===== src/rtl/processador_multiciclo.sv =====
// Multicycle 16-bit processor: eight registers, IR, A/G adder-subtractor around one shared bus.
// Tstep advances on the rising edge; all datapath registers load on the falling edge.
module processador_multiciclo (
  input  logic        Clock,
  input  logic        Resetn,
  input  logic [15:0] DIN,
  input  logic        Run,
  output logic        Done,
  output logic [15:0] BusWires
);
  localparam logic [1:0] T0 = 2'd0;
  localparam logic [1:0] T1 = 2'd1;
  localparam logic [1:0] T2 = 2'd2;
  localparam logic [1:0] T3 = 2'd3;

  logic [1:0]  Tstep, tstep_nxt;
  logic [8:0]  ir_q;
  logic [15:0] r_q [8];
  logic [15:0] a_q, g_q, bus, alu;
  logic [2:0]  op, rx, ry, r_idx;
  logic [7:0]  r_load;
  logic        ir_in, a_in, g_in, r_in, sel_din, sel_g, sel_r, sub_op;

  assign op = ir_q[8:6];
  assign rx = ir_q[5:3];
  assign ry = ir_q[2:0];

  always_comb begin
    ir_in     = 1'b0;
    a_in      = 1'b0;
    g_in      = 1'b0;
    r_in      = 1'b0;
    sel_din   = 1'b0;
    sel_g     = 1'b0;
    sel_r     = 1'b0;
    sub_op    = 1'b0;
    r_idx     = rx;
    Done      = 1'b0;
    tstep_nxt = T0;
    case (Tstep)
      T0: begin
        ir_in     = 1'b1;
        sel_din   = 1'b1;
        tstep_nxt = Run ? T1 : T0;
      end
      T1: begin
        case (op)
          3'b000: begin
            sel_r = 1'b1;
            r_idx = ry;
            r_in  = 1'b1;
            Done  = 1'b1;
          end
          3'b001: begin
            sel_din = 1'b1;
            r_in    = 1'b1;
            Done    = 1'b1;
          end
          3'b010, 3'b011: begin
            sel_r     = 1'b1;
            r_idx     = rx;
            a_in      = 1'b1;
            tstep_nxt = T2;
          end
          default: Done = 1'b1;
        endcase
      end
      // T2/T3 are only reachable from an add/sub in T1
      T2: begin
        sel_r     = 1'b1;
        r_idx     = ry;
        g_in      = 1'b1;
        sub_op    = op[0];
        tstep_nxt = T3;
      end
      default: begin
        sel_g = 1'b1;
        r_in  = 1'b1;
        Done  = 1'b1;
      end
    endcase
  end

  always_comb begin
    bus = 16'h0000;
    if (sel_din)    bus = DIN;
    else if (sel_g) bus = g_q;
    else if (sel_r) bus = r_q[r_idx];
  end

  assign BusWires = bus;
  assign alu      = sub_op ? (a_q - bus) : (a_q + bus);
  assign r_load   = r_in ? (8'b0000_0001 << rx) : 8'b0000_0000;

  always_ff @(posedge Clock or negedge Resetn) begin
    if (!Resetn) Tstep <= T0;
    else         Tstep <= tstep_nxt;
  end

  regn #(.W(9))  IR (.Clock(Clock), .Resetn(Resetn), .Rin(ir_in),     .D(bus[8:0]), .Q(ir_q));
  regn #(.W(16)) A  (.Clock(Clock), .Resetn(Resetn), .Rin(a_in),      .D(bus),      .Q(a_q));
  regn #(.W(16)) G  (.Clock(Clock), .Resetn(Resetn), .Rin(g_in),      .D(alu),      .Q(g_q));
  regn #(.W(16)) R0 (.Clock(Clock), .Resetn(Resetn), .Rin(r_load[0]), .D(bus),      .Q(r_q[0]));
  regn #(.W(16)) R1 (.Clock(Clock), .Resetn(Resetn), .Rin(r_load[1]), .D(bus),      .Q(r_q[1]));
  regn #(.W(16)) R2 (.Clock(Clock), .Resetn(Resetn), .Rin(r_load[2]), .D(bus),      .Q(r_q[2]));
  regn #(.W(16)) R3 (.Clock(Clock), .Resetn(Resetn), .Rin(r_load[3]), .D(bus),      .Q(r_q[3]));
  regn #(.W(16)) R4 (.Clock(Clock), .Resetn(Resetn), .Rin(r_load[4]), .D(bus),      .Q(r_q[4]));
  regn #(.W(16)) R5 (.Clock(Clock), .Resetn(Resetn), .Rin(r_load[5]), .D(bus),      .Q(r_q[5]));
  regn #(.W(16)) R6 (.Clock(Clock), .Resetn(Resetn), .Rin(r_load[6]), .D(bus),      .Q(r_q[6]));
  regn #(.W(16)) R7 (.Clock(Clock), .Resetn(Resetn), .Rin(r_load[7]), .D(bus),      .Q(r_q[7]));
endmodule

// Falling-edge register with load enable and asynchronous active-low clear.
module regn #(
  parameter int W = 16
) (
  input  logic         Clock,
  input  logic         Resetn,
  input  logic         Rin,
  input  logic [W-1:0] D,
  output logic [W-1:0] Q
);
  always_ff @(negedge Clock or negedge Resetn) begin
    if (!Resetn)  Q <= '0;
    else if (Rin) Q <= D;
  end
endmodule


===== config.mk =====
export PLATFORM = asap7
export DESIGN_NAME = processador_multiciclo
export DESIGN_NICKNAME = d
export VERILOG_FILES = /design/src/rtl/processador_multiciclo.sv
export SDC_FILE = /design/constraint.sdc
export NUM_CORES = 1
export LEC_CHECK = 0
export ABC_AREA = 1
export BUFFER_PORTS_ARGS = -buffer_cell BUFx2_ASAP7_75t_R
export CORE_UTILIZATION = 65
export CORNER = TC
export CTS_BUF_LIST = BUFx8_ASAP7_75t_R BUFx16f_ASAP7_75t_R
export CTS_CLUSTER_SIZE = 8
export DETAILED_ROUTE_END_ITERATION = 7
export PLACE_DENSITY_LB_ADDON = 0.25
export SYNTH_ARGS = -nofsm -noshare
export SYNTH_HDL_FRONTEND = slang
export SYNTH_HIERARCHICAL = 1
export SYNTH_MINIMUM_KEEP_SIZE = 0
export SYNTH_SLANG_ARGS = --single-unit
export TNS_END_PERCENT = 1

===== constraint.sdc =====
# times in ps, capacitances in fF
create_clock -name Clock -period 1270 [get_ports Clock]
set_input_delay 254 -clock Clock [delete_from_list [all_inputs] [get_ports Clock]]
set_output_delay 254 -clock Clock [all_outputs]
set_load 3 [all_outputs]

# After elaboration in Yosys (flattened, before gate mapping)
# Index checks and enable logic that the tools add are counted.
# op_classes
n_shift,1
n_eq_ne,5
order_cmp,1
mux,26
multipliers,0
bitwise_logic,1
n_addsub,2
reduce_logical,7
div,0
# ops
cell,count
$mux W16,6
$bmux W16 S3,1
$add A16 B16 Y16,1
$sub A16 B16 Y16,1
$mux W1,10
$mux W8,1
$pmux W1 S2,4
$shl A1 B3 Y8 const A,1
$eq A3 B2 Y1 const B,2
$pmux W2 S3,1
$pmux W3 S2,1
$reduce_or A2 Y1,3
$reduce_or A3 Y1,2
$ge A4 B4 Y1 const B,1
$not A3 Y4,1
$eq A3 B1 Y1 const B,1
$logic_not A3 Y1,1
$mux W3,1
$eq A2 B1 Y1 const B,1
$eq A2 B2 Y1 const B,1
$logic_not A2 Y1,1
$mux W2,1
# totals
latchBits,0
n_memories,0
mem_bits_rw,0
input_bits,19
register_bits,171
rom_bits,0
elab_cells,55
out_inout_bits,17

# Logic depth before layout (Yosys ltp)
# Gate-level depths: netlist of run 1.
# logic_depth
ltp_word,12
depth_mapped,30
mapped_depth_nobuf,28

# Hierarchy
# The synthesis of run 1 kept the hierarchy.
# by_module_without_submodules
module,area_each_um2,n_inst,cells_each,seq_area_each_um2
regn at A ...,10.935,10,70,6.065
processador_multiciclo,71.763,1,727,0.758
regn at IR,6.313,1,40,3.412

==> results.sh, run 1 <==
export IMPL_via_count=15000
export IMPL_path_max_fanout=7
export IMPL_rows=62
export IMPL_worst_path_buf_inv=7
export IMPL_vias_per_cell=7.06
export IMPL_initial_utilization_pct=66.2
export IMPL_finClkSkew_ps=16.3
export IMPL_violations="setup timing"
export IMPL_r2r_setup_slack_ps=-27
export IMPL_drtPass1Iterations=4
export IMPL_drtAntennaViolNets=0
export IMPL_gp_congestion=0.627
export IMPL_drc_errors=0
export IMPL_wl_mm=4.74
export IMPL_ys_seq_elements=171
export IMPL_grt_max_degree=71
export IMPL_clk_path_buf_depth=2
export IMPL_synth_distinct_cells=35
export IMPL_tightestPinTransition_ps=166
export IMPL_synth_seq_area_share_pct=34.6
export IMPL_worstSetupPathType="register to primary output"
export IMPL_max_stage_delay_ps=65
export IMPL_drtIter0Drc=245
export IMPL_utilization_pct=81.3
export IMPL_grt_pass1_wl_mm=7.09
export IMPL_multi_input_area_um2=96.7
export IMPL_synth_compound_area_share_pct=27.0
export IMPL_diodes=0
export IMPL_rsz0062_at_grt="true"
export IMPL_wl_per_cell_um=2.22
export IMPL_start_kind="register"
export IMPL_io_pins=36
export IMPL_synthXorXnorAreaFrac_pct=2.41
export IMPL_setup_worst_path_end="BusWires[14]"
export IMPL_drv_cap=0
export IMPL_finalMaxSlewViolations=0
export IMPL_avgSynthCellArea_um2=0.128
export IMPL_yosys_warnings=43
export IMPL_cts_sinks=171
export IMPL_cts_tree="done"
export IMPL_seq_area_um2=64.8
export IMPL_cts_made_buffers=17
export IMPL_path_cells="INVx2 -> BUFx3 -> NOR3x1 -> AOI21x1 -> NAND2x1 -> NAND2x1 -> BUFx6f -> BUFx12f -> OA21x2 -> OAI21x1 -> AO21x1 -> AO21x1 -> INVx1 -> NOR2x1 -> INVx2 -> BUFx6f"
export IMPL_dieArea_um2=360
export IMPL_required_ps=1016
export IMPL_dieHeight_um=19.0
export IMPL_h_tree_depth=4
export IMPL_reg2reg_from="Tstep[0]"
export IMPL_wl_m4_um=786
export IMPL_run_status="finished with violations"
export IMPL_crit_family="buffers and inverters"
export IMPL_crit_path_top_delay_cell="DFFASRHQNx1"
export IMPL_clkLatencyLatePin_ps=90
export IMPL_grt_ovfl_total=0
export IMPL_hold_path_startpoint="R3/Q[7]"
export IMPL_relSlewSlack_pct=48.3
export IMPL_arrival_ps=1102
export IMPL_dr_wl_m3_mm=2.50
export IMPL_syn_to_final_growth_pct=22.8
export IMPL_setup_tns_ps=-1430
export IMPL_wl_m2_mm=1.33
export IMPL_io_buffers=35
export IMPL_nFillCells=1225
export IMPL_cp_num_cells=16
export IMPL_grtUsageTotal_pct=15.7
export IMPL_ctsHoldBuffers=0
export IMPL_postSynth_asyncResetShare_pct=100
export IMPL_synthCells=1467
export IMPL_finalHoldViolCount=0
export IMPL_syn_area_um2=187
export IMPL_nNetsFinal=2016
export IMPL_min_path_type="register to register"
export IMPL_final_setup_viol_count=25
export IMPL_dpl_worst_slack_ps=-28.0
export IMPL_root_buffer="BUFx8"
export IMPL_layout_common_cells="435 x INVx1, 283 x OAI21x1, 246 x NAND2x1"
export IMPL_grt_pass1_vias=13800
export IMPL_fin_hold_ws_ps=56.7
export IMPL_synth_adder_area_share_pct=0.218
export IMPL_dp_hpwl_mm=3.36
export IMPL_ys_flop_type="DFFASRHQNx1"
export IMPL_core_um2=283
export IMPL_synth_comb_area_leader="compound AO/OA/AOI/OAI gates"
export IMPL_final_common_cell="INVx1"
export IMPL_drive_gt1_share_pct=20.0
export IMPL_r2r_cells=32
export IMPL_die_x_um=19.0
export IMPL_cp_end_kind="primary output"
export IMPL_startpoint="IR/Q[8]"
export IMPL_final_setup_worst_slack_ps=-86.3
export IMPL_r2r_end="G/Q[15]"
export IMPL_clk_pin_slew_ps=10
export IMPL_yosys_area_share_simple_pct=21.8
metal layers:
layer	share of wire, %	GRT usage [%]	up-vias
M6	0.042	0	0
M2	28	33.4	8045
M1	-	-	5454
M4	17	5.04	167
M7	0	0	-
M5	2.7	4.13	2
M3	53	33.9	1375
logic make-up after synthesis:
group / Yosys count
other cells: 12
flops: 171
simple gates: 437
xor+xnor: 28
compound gates: 442
buf+inv: 375
fa+ha+maj: 2
through the flow:
stage / cells / area (um2)
2_1_floorplan: 1626 / 195
3_3_place_gp: 1890 / 207
3_5_place_dp: 1890 / 207
4_1_cts: 2117 / 228
5_1_grt: 2132 / 230
6_report: 2132 / 230
synth_stat cells (all sizes together), types with 22 or more instances:
| cell type | number | area, um2 |
|---|---|---|
| INV | 291 | 12.9 |
| OAI21 | 283 | 33.0 |
| NAND2 | 257 | 22.9 |
| DFFASRHQN | 171 | 64.8 |
| NOR2 | 92 | 8.40 |
| AOI21 | 86 | 10.0 |
| BUF | 84 | 12.8 |
| AND3 | 50 | 4.37 |
| AO21 | 32 | 2.80 |
| OA21 | 23 | 2.35 |
| NAND3 | 22 | 3.53 |
| XOR2 | 22 | 3.54 |
flip-flops by register name (all words and copies together), names as in the netlist, 9 cells and up:
| name | flops |
|---|---|
| A/Q | 16 |
| G/Q | 16 |
| R0/Q | 16 |
| R1/Q | 16 |
| R2/Q | 16 |
| R3/Q | 16 |
| R4/Q | 16 |
| R5/Q | 16 |
| R6/Q | 16 |
| R7/Q | 16 |
| IR/Q | 9 |
worst reg2reg max path: cells and delay by family (launching register included):
kind,cells,stage delay [ps]
DFF,1,75
AOI/OAI and AO/OA,9,154
and+or+nand+nor,12,191
buffers and inverters,11,224
timing repair:
action                     4_1_cts  5_1_grt
pin swaps                       37       24
cloned                           1        2
resized for setup               62       15
setup buffers                   36       13
setup endpoints to repair       23       26
cell type report:
type | instances | share of cell area, %
multi-input cells | 909 | 42.0
clock buffers | 18 | 2.45
repair buffers | 276 | 12.5
clock inverters | 183 | 4.62
well taps | 124 | 1.57
tie cells | 171 | 3.25
flip-flops and latches | 171 | 28.2
inverters | 280 | 5.46
worst min-delay path by stage:
stage / end / cells past startpoint
floorplan: IR/Q[6] / 1
global placement: R6/Q[14] / 1
detailed placement: G/Q[15] / 1
CTS: R5/Q[9] / 1
global route: R5/Q[9] / 1
finish: R3/Q[7] / 1
Power of run 1 is left out: the tool's default activity adds up to more than one toggle a clock period on the data nets, which glitch-free logic cannot reach.
==> run 2: changes to the inputs <==
--- a/config.mk
+++ b/config.mk
@@ -6,12 +6,12 @@
 export NUM_CORES = 1
 export LEC_CHECK = 0
 export ABC_AREA = 1
-export BUFFER_PORTS_ARGS = -buffer_cell BUFx2_ASAP7_75t_R
 export CORE_UTILIZATION = 65
 export CORNER = TC
 export CTS_BUF_LIST = BUFx8_ASAP7_75t_R BUFx16f_ASAP7_75t_R
 export CTS_CLUSTER_SIZE = 8
 export DETAILED_ROUTE_END_ITERATION = 7
+export DONT_BUFFER_PORTS = 1
 export PLACE_DENSITY_LB_ADDON = 0.25
 export SYNTH_ARGS = -nofsm -noshare
 export SYNTH_HDL_FRONTEND = slang
==> results.sh, run 2 (synthesized netlist as in run 1, its figures left out) <==
export IMPL_clk_pin_slew_ps=10
export IMPL_utilization_pct=78.3
export IMPL_core_um2=283
export IMPL_finalMaxSlewViolations=0
export IMPL_cp_end_kind="primary output"
export IMPL_diodes=0
export IMPL_drc_errors=0
export IMPL_clk_path_buf_depth=2
export IMPL_via_count=14400
export IMPL_io_pins=36
export IMPL_drtPass1Iterations=4
export IMPL_h_tree_depth=4
export IMPL_grt_pass1_vias=13300
export IMPL_tightestPinTransition_ps=213
export IMPL_vias_per_cell=7.03
export IMPL_violations="setup timing"
export IMPL_path_max_fanout=7
export IMPL_seq_area_um2=64.8
export IMPL_io_buffers=0
export IMPL_finalHoldViolCount=0
export IMPL_start_kind="register"
export IMPL_nNetsFinal=1930
export IMPL_cts_sinks=171
export IMPL_worstSetupPathType="register to primary output"
export IMPL_final_setup_viol_count=25
export IMPL_final_setup_worst_slack_ps=-79.8
export IMPL_layout_common_cells="434 x INVx1, 283 x OAI21x1, 246 x NAND2x1"
export IMPL_wl_m2_mm=1.34
export IMPL_max_stage_delay_ps=63
export IMPL_grt_pass1_wl_mm=6.70
export IMPL_initial_utilization_pct=66.2
export IMPL_arrival_ps=1096
export IMPL_rsz0062_at_grt="true"
export IMPL_grtUsageTotal_pct=14.7
export IMPL_drtIter0Drc=296
export IMPL_crit_family="buffers and inverters"
export IMPL_multi_input_area_um2=96.7
export IMPL_grt_max_degree=172
export IMPL_syn_to_final_growth_pct=18.2
export IMPL_dr_wl_m3_mm=2.27
export IMPL_worst_path_buf_inv=6
export IMPL_required_ps=1016
export IMPL_hold_depth=1
export IMPL_drtAntennaViolNets=0
export IMPL_fin_hold_ws_ps=56.5
export IMPL_dieArea_um2=360
export IMPL_setup_tns_ps=-1305
export IMPL_dp_cells=1842
export IMPL_rows=62
export IMPL_run_status="finished with violations"
export IMPL_wl_m4_um=669
export IMPL_root_buffer="BUFx8"
export IMPL_min_path_type="register to register"
export IMPL_final_common_cell="INVx1"
export IMPL_cts_tree="done"
export IMPL_path_cells="INVx2 -> BUFx6f -> NOR3x1 -> AOI21x1 -> NAND2x2 -> NAND2x2 -> BUFx4f -> BUFx3 -> OA21x2 -> OAI21x1 -> AO21x1 -> AO21x1 -> INVx1 -> NOR2x1 -> INVx2"
export IMPL_cp_num_cells=15
export IMPL_gp_congestion=0.656
export IMPL_relSlewSlack_pct=33.3
export IMPL_dieHeight_um=19.0
export IMPL_drive_gt1_share_pct=16.5
export IMPL_drv_cap=0
export IMPL_crit_path_top_delay_cell="DFFASRHQNx1"
export IMPL_nFillCells=1325
export IMPL_instances_no_fill=2046
export IMPL_grt_ovfl_total=0
export IMPL_dp_hpwl_mm=3.30
export IMPL_wl_per_cell_um=2.15
export IMPL_clkLatencyLatePin_ps=94
export IMPL_finClkSkew_ps=18.3
export IMPL_cts_made_buffers=17
export IMPL_die_x_um=19.0
export IMPL_wl_mm=4.40
export IMPL_r2r_cells=24
[run 2: changes by cell type in the layout (fill, tap and decap cells not counted), moves of 2 or more]
cell	before	now
CKINVDCx8	1	3
BUFx4f	10	4
BUFx16f	17	21
INVx5	2	4
INVx3	5	3
BUFx12f	8	1
BUFx2	19	1
BUFx6f	51	40
BUFx3	186	144
CKINVDCx6p67	3	1
[run 2: metrics by stage]
| step | setup WS, ps | instance area [um2] |
|---|---|---|
| floorplan | -51.2 | 195 |
| finish | -79.8 | 222 |
| CTS | -81.1 | 221 |
| global route | -93.5 | 222 |
| detailed placement | -12.7 | 203 |
| global placement | -11.1 | 203 |
[run 2: final cells by class]
| cell class | instances | area share (%) |
|---|---|---|
| Sequential cell | 171 | 29.3 |
| Tie cell | 171 | 3.38 |
| Clock inverter | 179 | 4.60 |
| Multi-Input combinational cell | 909 | 43.6 |
| Tap cell | 124 | 1.63 |
| Inverter | 280 | 5.70 |
| Timing Repair Buffer | 190 | 8.68 |
| Clock buffer | 22 | 3.12 |
[run 2: path summary, 6_finish.rpt]
path	to	start	slack (ps)
max in group asynchronous	G/Q[8]	Resetn	420
hold reg to reg	G/Q[9]	G/Q[9]	57
hold / removal	G/Q[9]	G/Q[9]	57
setup reg to reg	G/Q[11]	Tstep[0]	-30
setup / recovery	BusWires[14]	IR/Q[8]	-80
min in group asynchronous	Tstep[0]	Resetn	170
[run 2: repair_timing]
action	CTS	global route
endpoints found under the setup margin	25	26
cloned	1	1
pin swaps	15	6
gates resized for setup	36	10
hold buffers	0	0
setup buffers	12	0
[run 2: per-layer routing]
| metal | part of all wire (%) | vias up | GRT usage (%) |
|---|---|---|---|
| M2 | 30 | 7768 | 31.6 |
| M5 | 2.6 | 0 | 4.15 |
| M6 | 0 | 0 | 0 |
| M1 | - | 5281 | - |
| M7 | 0 | - | 0.0466 |
| M3 | 52 | 1186 | 31.0 |
| M4 | 15 | 149 | 4.94 |
[run 2: worst register-to-register path: cells and delay by family, from the launching register on]
| family | cells | stage delay (ps) |
|---|---|---|
| AO/OA/AOI/OAI | 6 | 111 |
| XOR/XNOR | 3 | 105 |
| buffers and inverters | 5 | 144 |
| flip-flops | 1 | 77 |
| AND/OR/NAND/NOR | 10 | 205 |
Power of run 2 is left out for the same reason.
==> run 3: changes to the inputs <==
--- a/config.mk
+++ b/config.mk
@@ -6,12 +6,13 @@
 export NUM_CORES = 1
 export LEC_CHECK = 0
 export ABC_AREA = 1
-export CORE_UTILIZATION = 65
+export CORE_UTILIZATION = 58
 export CORNER = TC
 export CTS_BUF_LIST = BUFx8_ASAP7_75t_R BUFx16f_ASAP7_75t_R
 export CTS_CLUSTER_SIZE = 8
 export DETAILED_ROUTE_END_ITERATION = 7
 export DONT_BUFFER_PORTS = 1
+export HOLD_SLACK_MARGIN = 10.0
 export PLACE_DENSITY_LB_ADDON = 0.25
 export SYNTH_ARGS = -nofsm -noshare
 export SYNTH_HDL_FRONTEND = slang
==> constraint.sdc (replaced) <==
# times in ps, capacitances in fF
create_clock -name Clock -period 1180 [get_ports Clock]
set_input_delay 236 -clock Clock [delete_from_list [all_inputs] [get_ports Clock]]
set_output_delay 236 -clock Clock [all_outputs]
set_load 3 [all_outputs]
==> results.sh, run 3 (synthesized netlist as in run 1, its figures left out) <==
export IMPL_cts_made_buffers=17
export IMPL_violations="slew limit, setup timing"
export IMPL_reg2reg_from="Tstep[0]"
export IMPL_r2r_setup_slack_ps=-85
export IMPL_grtUsageTotal_pct=13.3
export IMPL_max_stage_delay_ps=62
export IMPL_seq_area_um2=64.8
export IMPL_drv_cap=0
export IMPL_drtPass1Iterations=5
export IMPL_grt_pass1_vias=13200
export IMPL_wl_m2_mm=1.40
export IMPL_relSlewSlack_pct=-86.1
export IMPL_cp_end_kind="primary output"
export IMPL_grt_ovfl_total=0
export IMPL_core_um2=319
export IMPL_holdPathEnd="G/Q[1]"
export IMPL_final_setup_worst_slack_ps=-118
export IMPL_dr_wl_m3_mm=2.29
export IMPL_dpl_worst_slack_ps=-57.1
export IMPL_clkLatencyLatePin_ps=91
export IMPL_via_count=14200
export IMPL_grt_pass1_wl_mm=6.73
export IMPL_arrival_ps=1062
export IMPL_diodes=0
export IMPL_hold_path_startpoint="G/Q[1]"
export IMPL_grt_max_degree=172
export IMPL_highest_layer="M5"
export IMPL_multi_input_area_um2=96.7
export IMPL_io_buffers=0
export IMPL_drive_gt1_share_pct=17.5
export IMPL_dieHeight_um=20.0
export IMPL_cts_sinks=171
export IMPL_root_buffer="BUFx8"
export IMPL_finalHoldViolCount=0
export IMPL_clk_path_buf_depth=2
export IMPL_tightestPinTransition_ps=596
export IMPL_drtIter0Drc=234
export IMPL_syn_to_final_growth_pct=19.1
export IMPL_wl_m4_um=552
export IMPL_dp_hpwl_mm=3.32
export IMPL_gp_congestion=0.600
export IMPL_h_tree_depth=4
export IMPL_nFillCells=1678
export IMPL_rsz0062_at_grt="true"
export IMPL_initial_utilization_pct=58.7
export IMPL_finalMaxSlewViolations=123
export IMPL_r2r_cells=27
export IMPL_vias_per_cell=6.81
export IMPL_run_status="finished with violations"
export IMPL_crit_path_top_delay_cell="DFFASRHQNx1"
export IMPL_hold_depth=1
export IMPL_io_pins=36
export IMPL_layout_common_cells="439 x INVx1, 283 x OAI21x1, 247 x NAND2x1"
export IMPL_cts_tree="done"
export IMPL_path_cells="INVx2 -> NOR2x1 -> NAND2x1 -> OAI21x1 -> NAND2x1 -> NAND2x2 -> BUFx12f -> BUFx12f -> OA21x2 -> OAI21x1 -> AO21x1 -> AO21x1 -> INVx1 -> NOR2x1 -> INVx1 -> BUFx3"
export IMPL_die_x_um=20.0
export IMPL_nNetsFinal=1959
export IMPL_start_kind="register"
export IMPL_rows=66
export IMPL_dieArea_um2=399
export IMPL_path_max_fanout=4
export IMPL_worstSetupPathType="register to primary output"
export IMPL_final_setup_viol_count=27
export IMPL_r2r_end="G/Q[11]"
export IMPL_wl_mm=4.35
export IMPL_clk_pin_slew_ps=9
export IMPL_drtAntennaViolNets=0
export IMPL_startpoint="IR/Q[7]"
export IMPL_wl_per_cell_um=2.09
export IMPL_drc_errors=0
export IMPL_final_common_cell="INVx1"
export IMPL_min_path_type="register to register"
export IMPL_finClkSkew_ps=15.6
export IMPL_required_ps=944
-- run 3: cell count changes in the layout (fill, tap and decap cells not counted), moves of 3 or more --
cell and delta:
BUFx6f +4, BUFx3 +18, BUFx12f +4, CKINVDCx5p33 -4, INVx1 +5, BUFx16f -3
CKINVDCx8 -3
-- run 3: layout make-up --
| class | instances | area share, % |
|---|---|---|
| tap | 132 | 1.72 |
| sequential | 171 | 29.0 |
| clock buffer | 19 | 2.67 |
| timing repair inverter | 1 | 0.0261 |
| tie | 171 | 3.35 |
| timing repair buffer | 218 | 10.2 |
| inverter | 280 | 5.66 |
| multi-input combinational | 909 | 43.3 |
| clock inverter | 182 | 3.98 |
-- run 3: worst max path at each step --
| stage | end | depth (start not counted) |
|---|---|---|
| 6_report | BusWires[14] | 16 |
| 2_1_floorplan | G/Q[13] | 24 |
| 3_3_place_gp | G/Q[15] | 25 |
| 3_5_place_dp | G/Q[15] | 25 |
| 4_1_cts | BusWires[14] | 16 |
| 5_1_grt | BusWires[14] | 16 |
-- run 3: repair_timing --
action	4_1_cts	5_1_grt
setup buffers	22	2
hold buffers	0	0
setup endpoints to repair	27	29
gates resized for setup	44	3
pin swaps	15	9
cloned	1	0
endpoints found under the hold margin	0	0
-- run 3: critical path, delay by kind of cell, from the launching register on --
| family | cells | cell delay (ps) |
|---|---|---|
| flip-flops | 1 | 62 |
| AO/OA/AOI/OAI | 5 | 105 |
| AND/OR/NAND/NOR | 5 | 96 |
| buffers and inverters | 6 | 111 |
-- run 3: stage by stage --
step | TNS (ps) | hold slack, ps | util [%] | cell area [um2] | instances
2_1_floorplan | -1311 | 55.2 | - | 195 | 1626
3_3_place_gp | -661 | 56.4 | 64.1 | 205 | 1868
3_5_place_dp | -759 | 56.8 | 64.1 | 205 | 1868
4_1_cts | -2310 | 56.5 | 69.8 | 223 | 2081
5_1_grt | -2804 | 57.1 | 69.9 | 223 | 2083
6_report | -2356 | 55.9 | 69.9 | 223 | 2083
-- run 3: metal layers --
layer	track usage [%]	up-vias
M7	0	-
M6	0	0
M5	3.74	0
M4	4.67	139
M3	28.4	921
M2	28.2	7783
M1	-	5339
Power of run 3 is left out for the same reason.
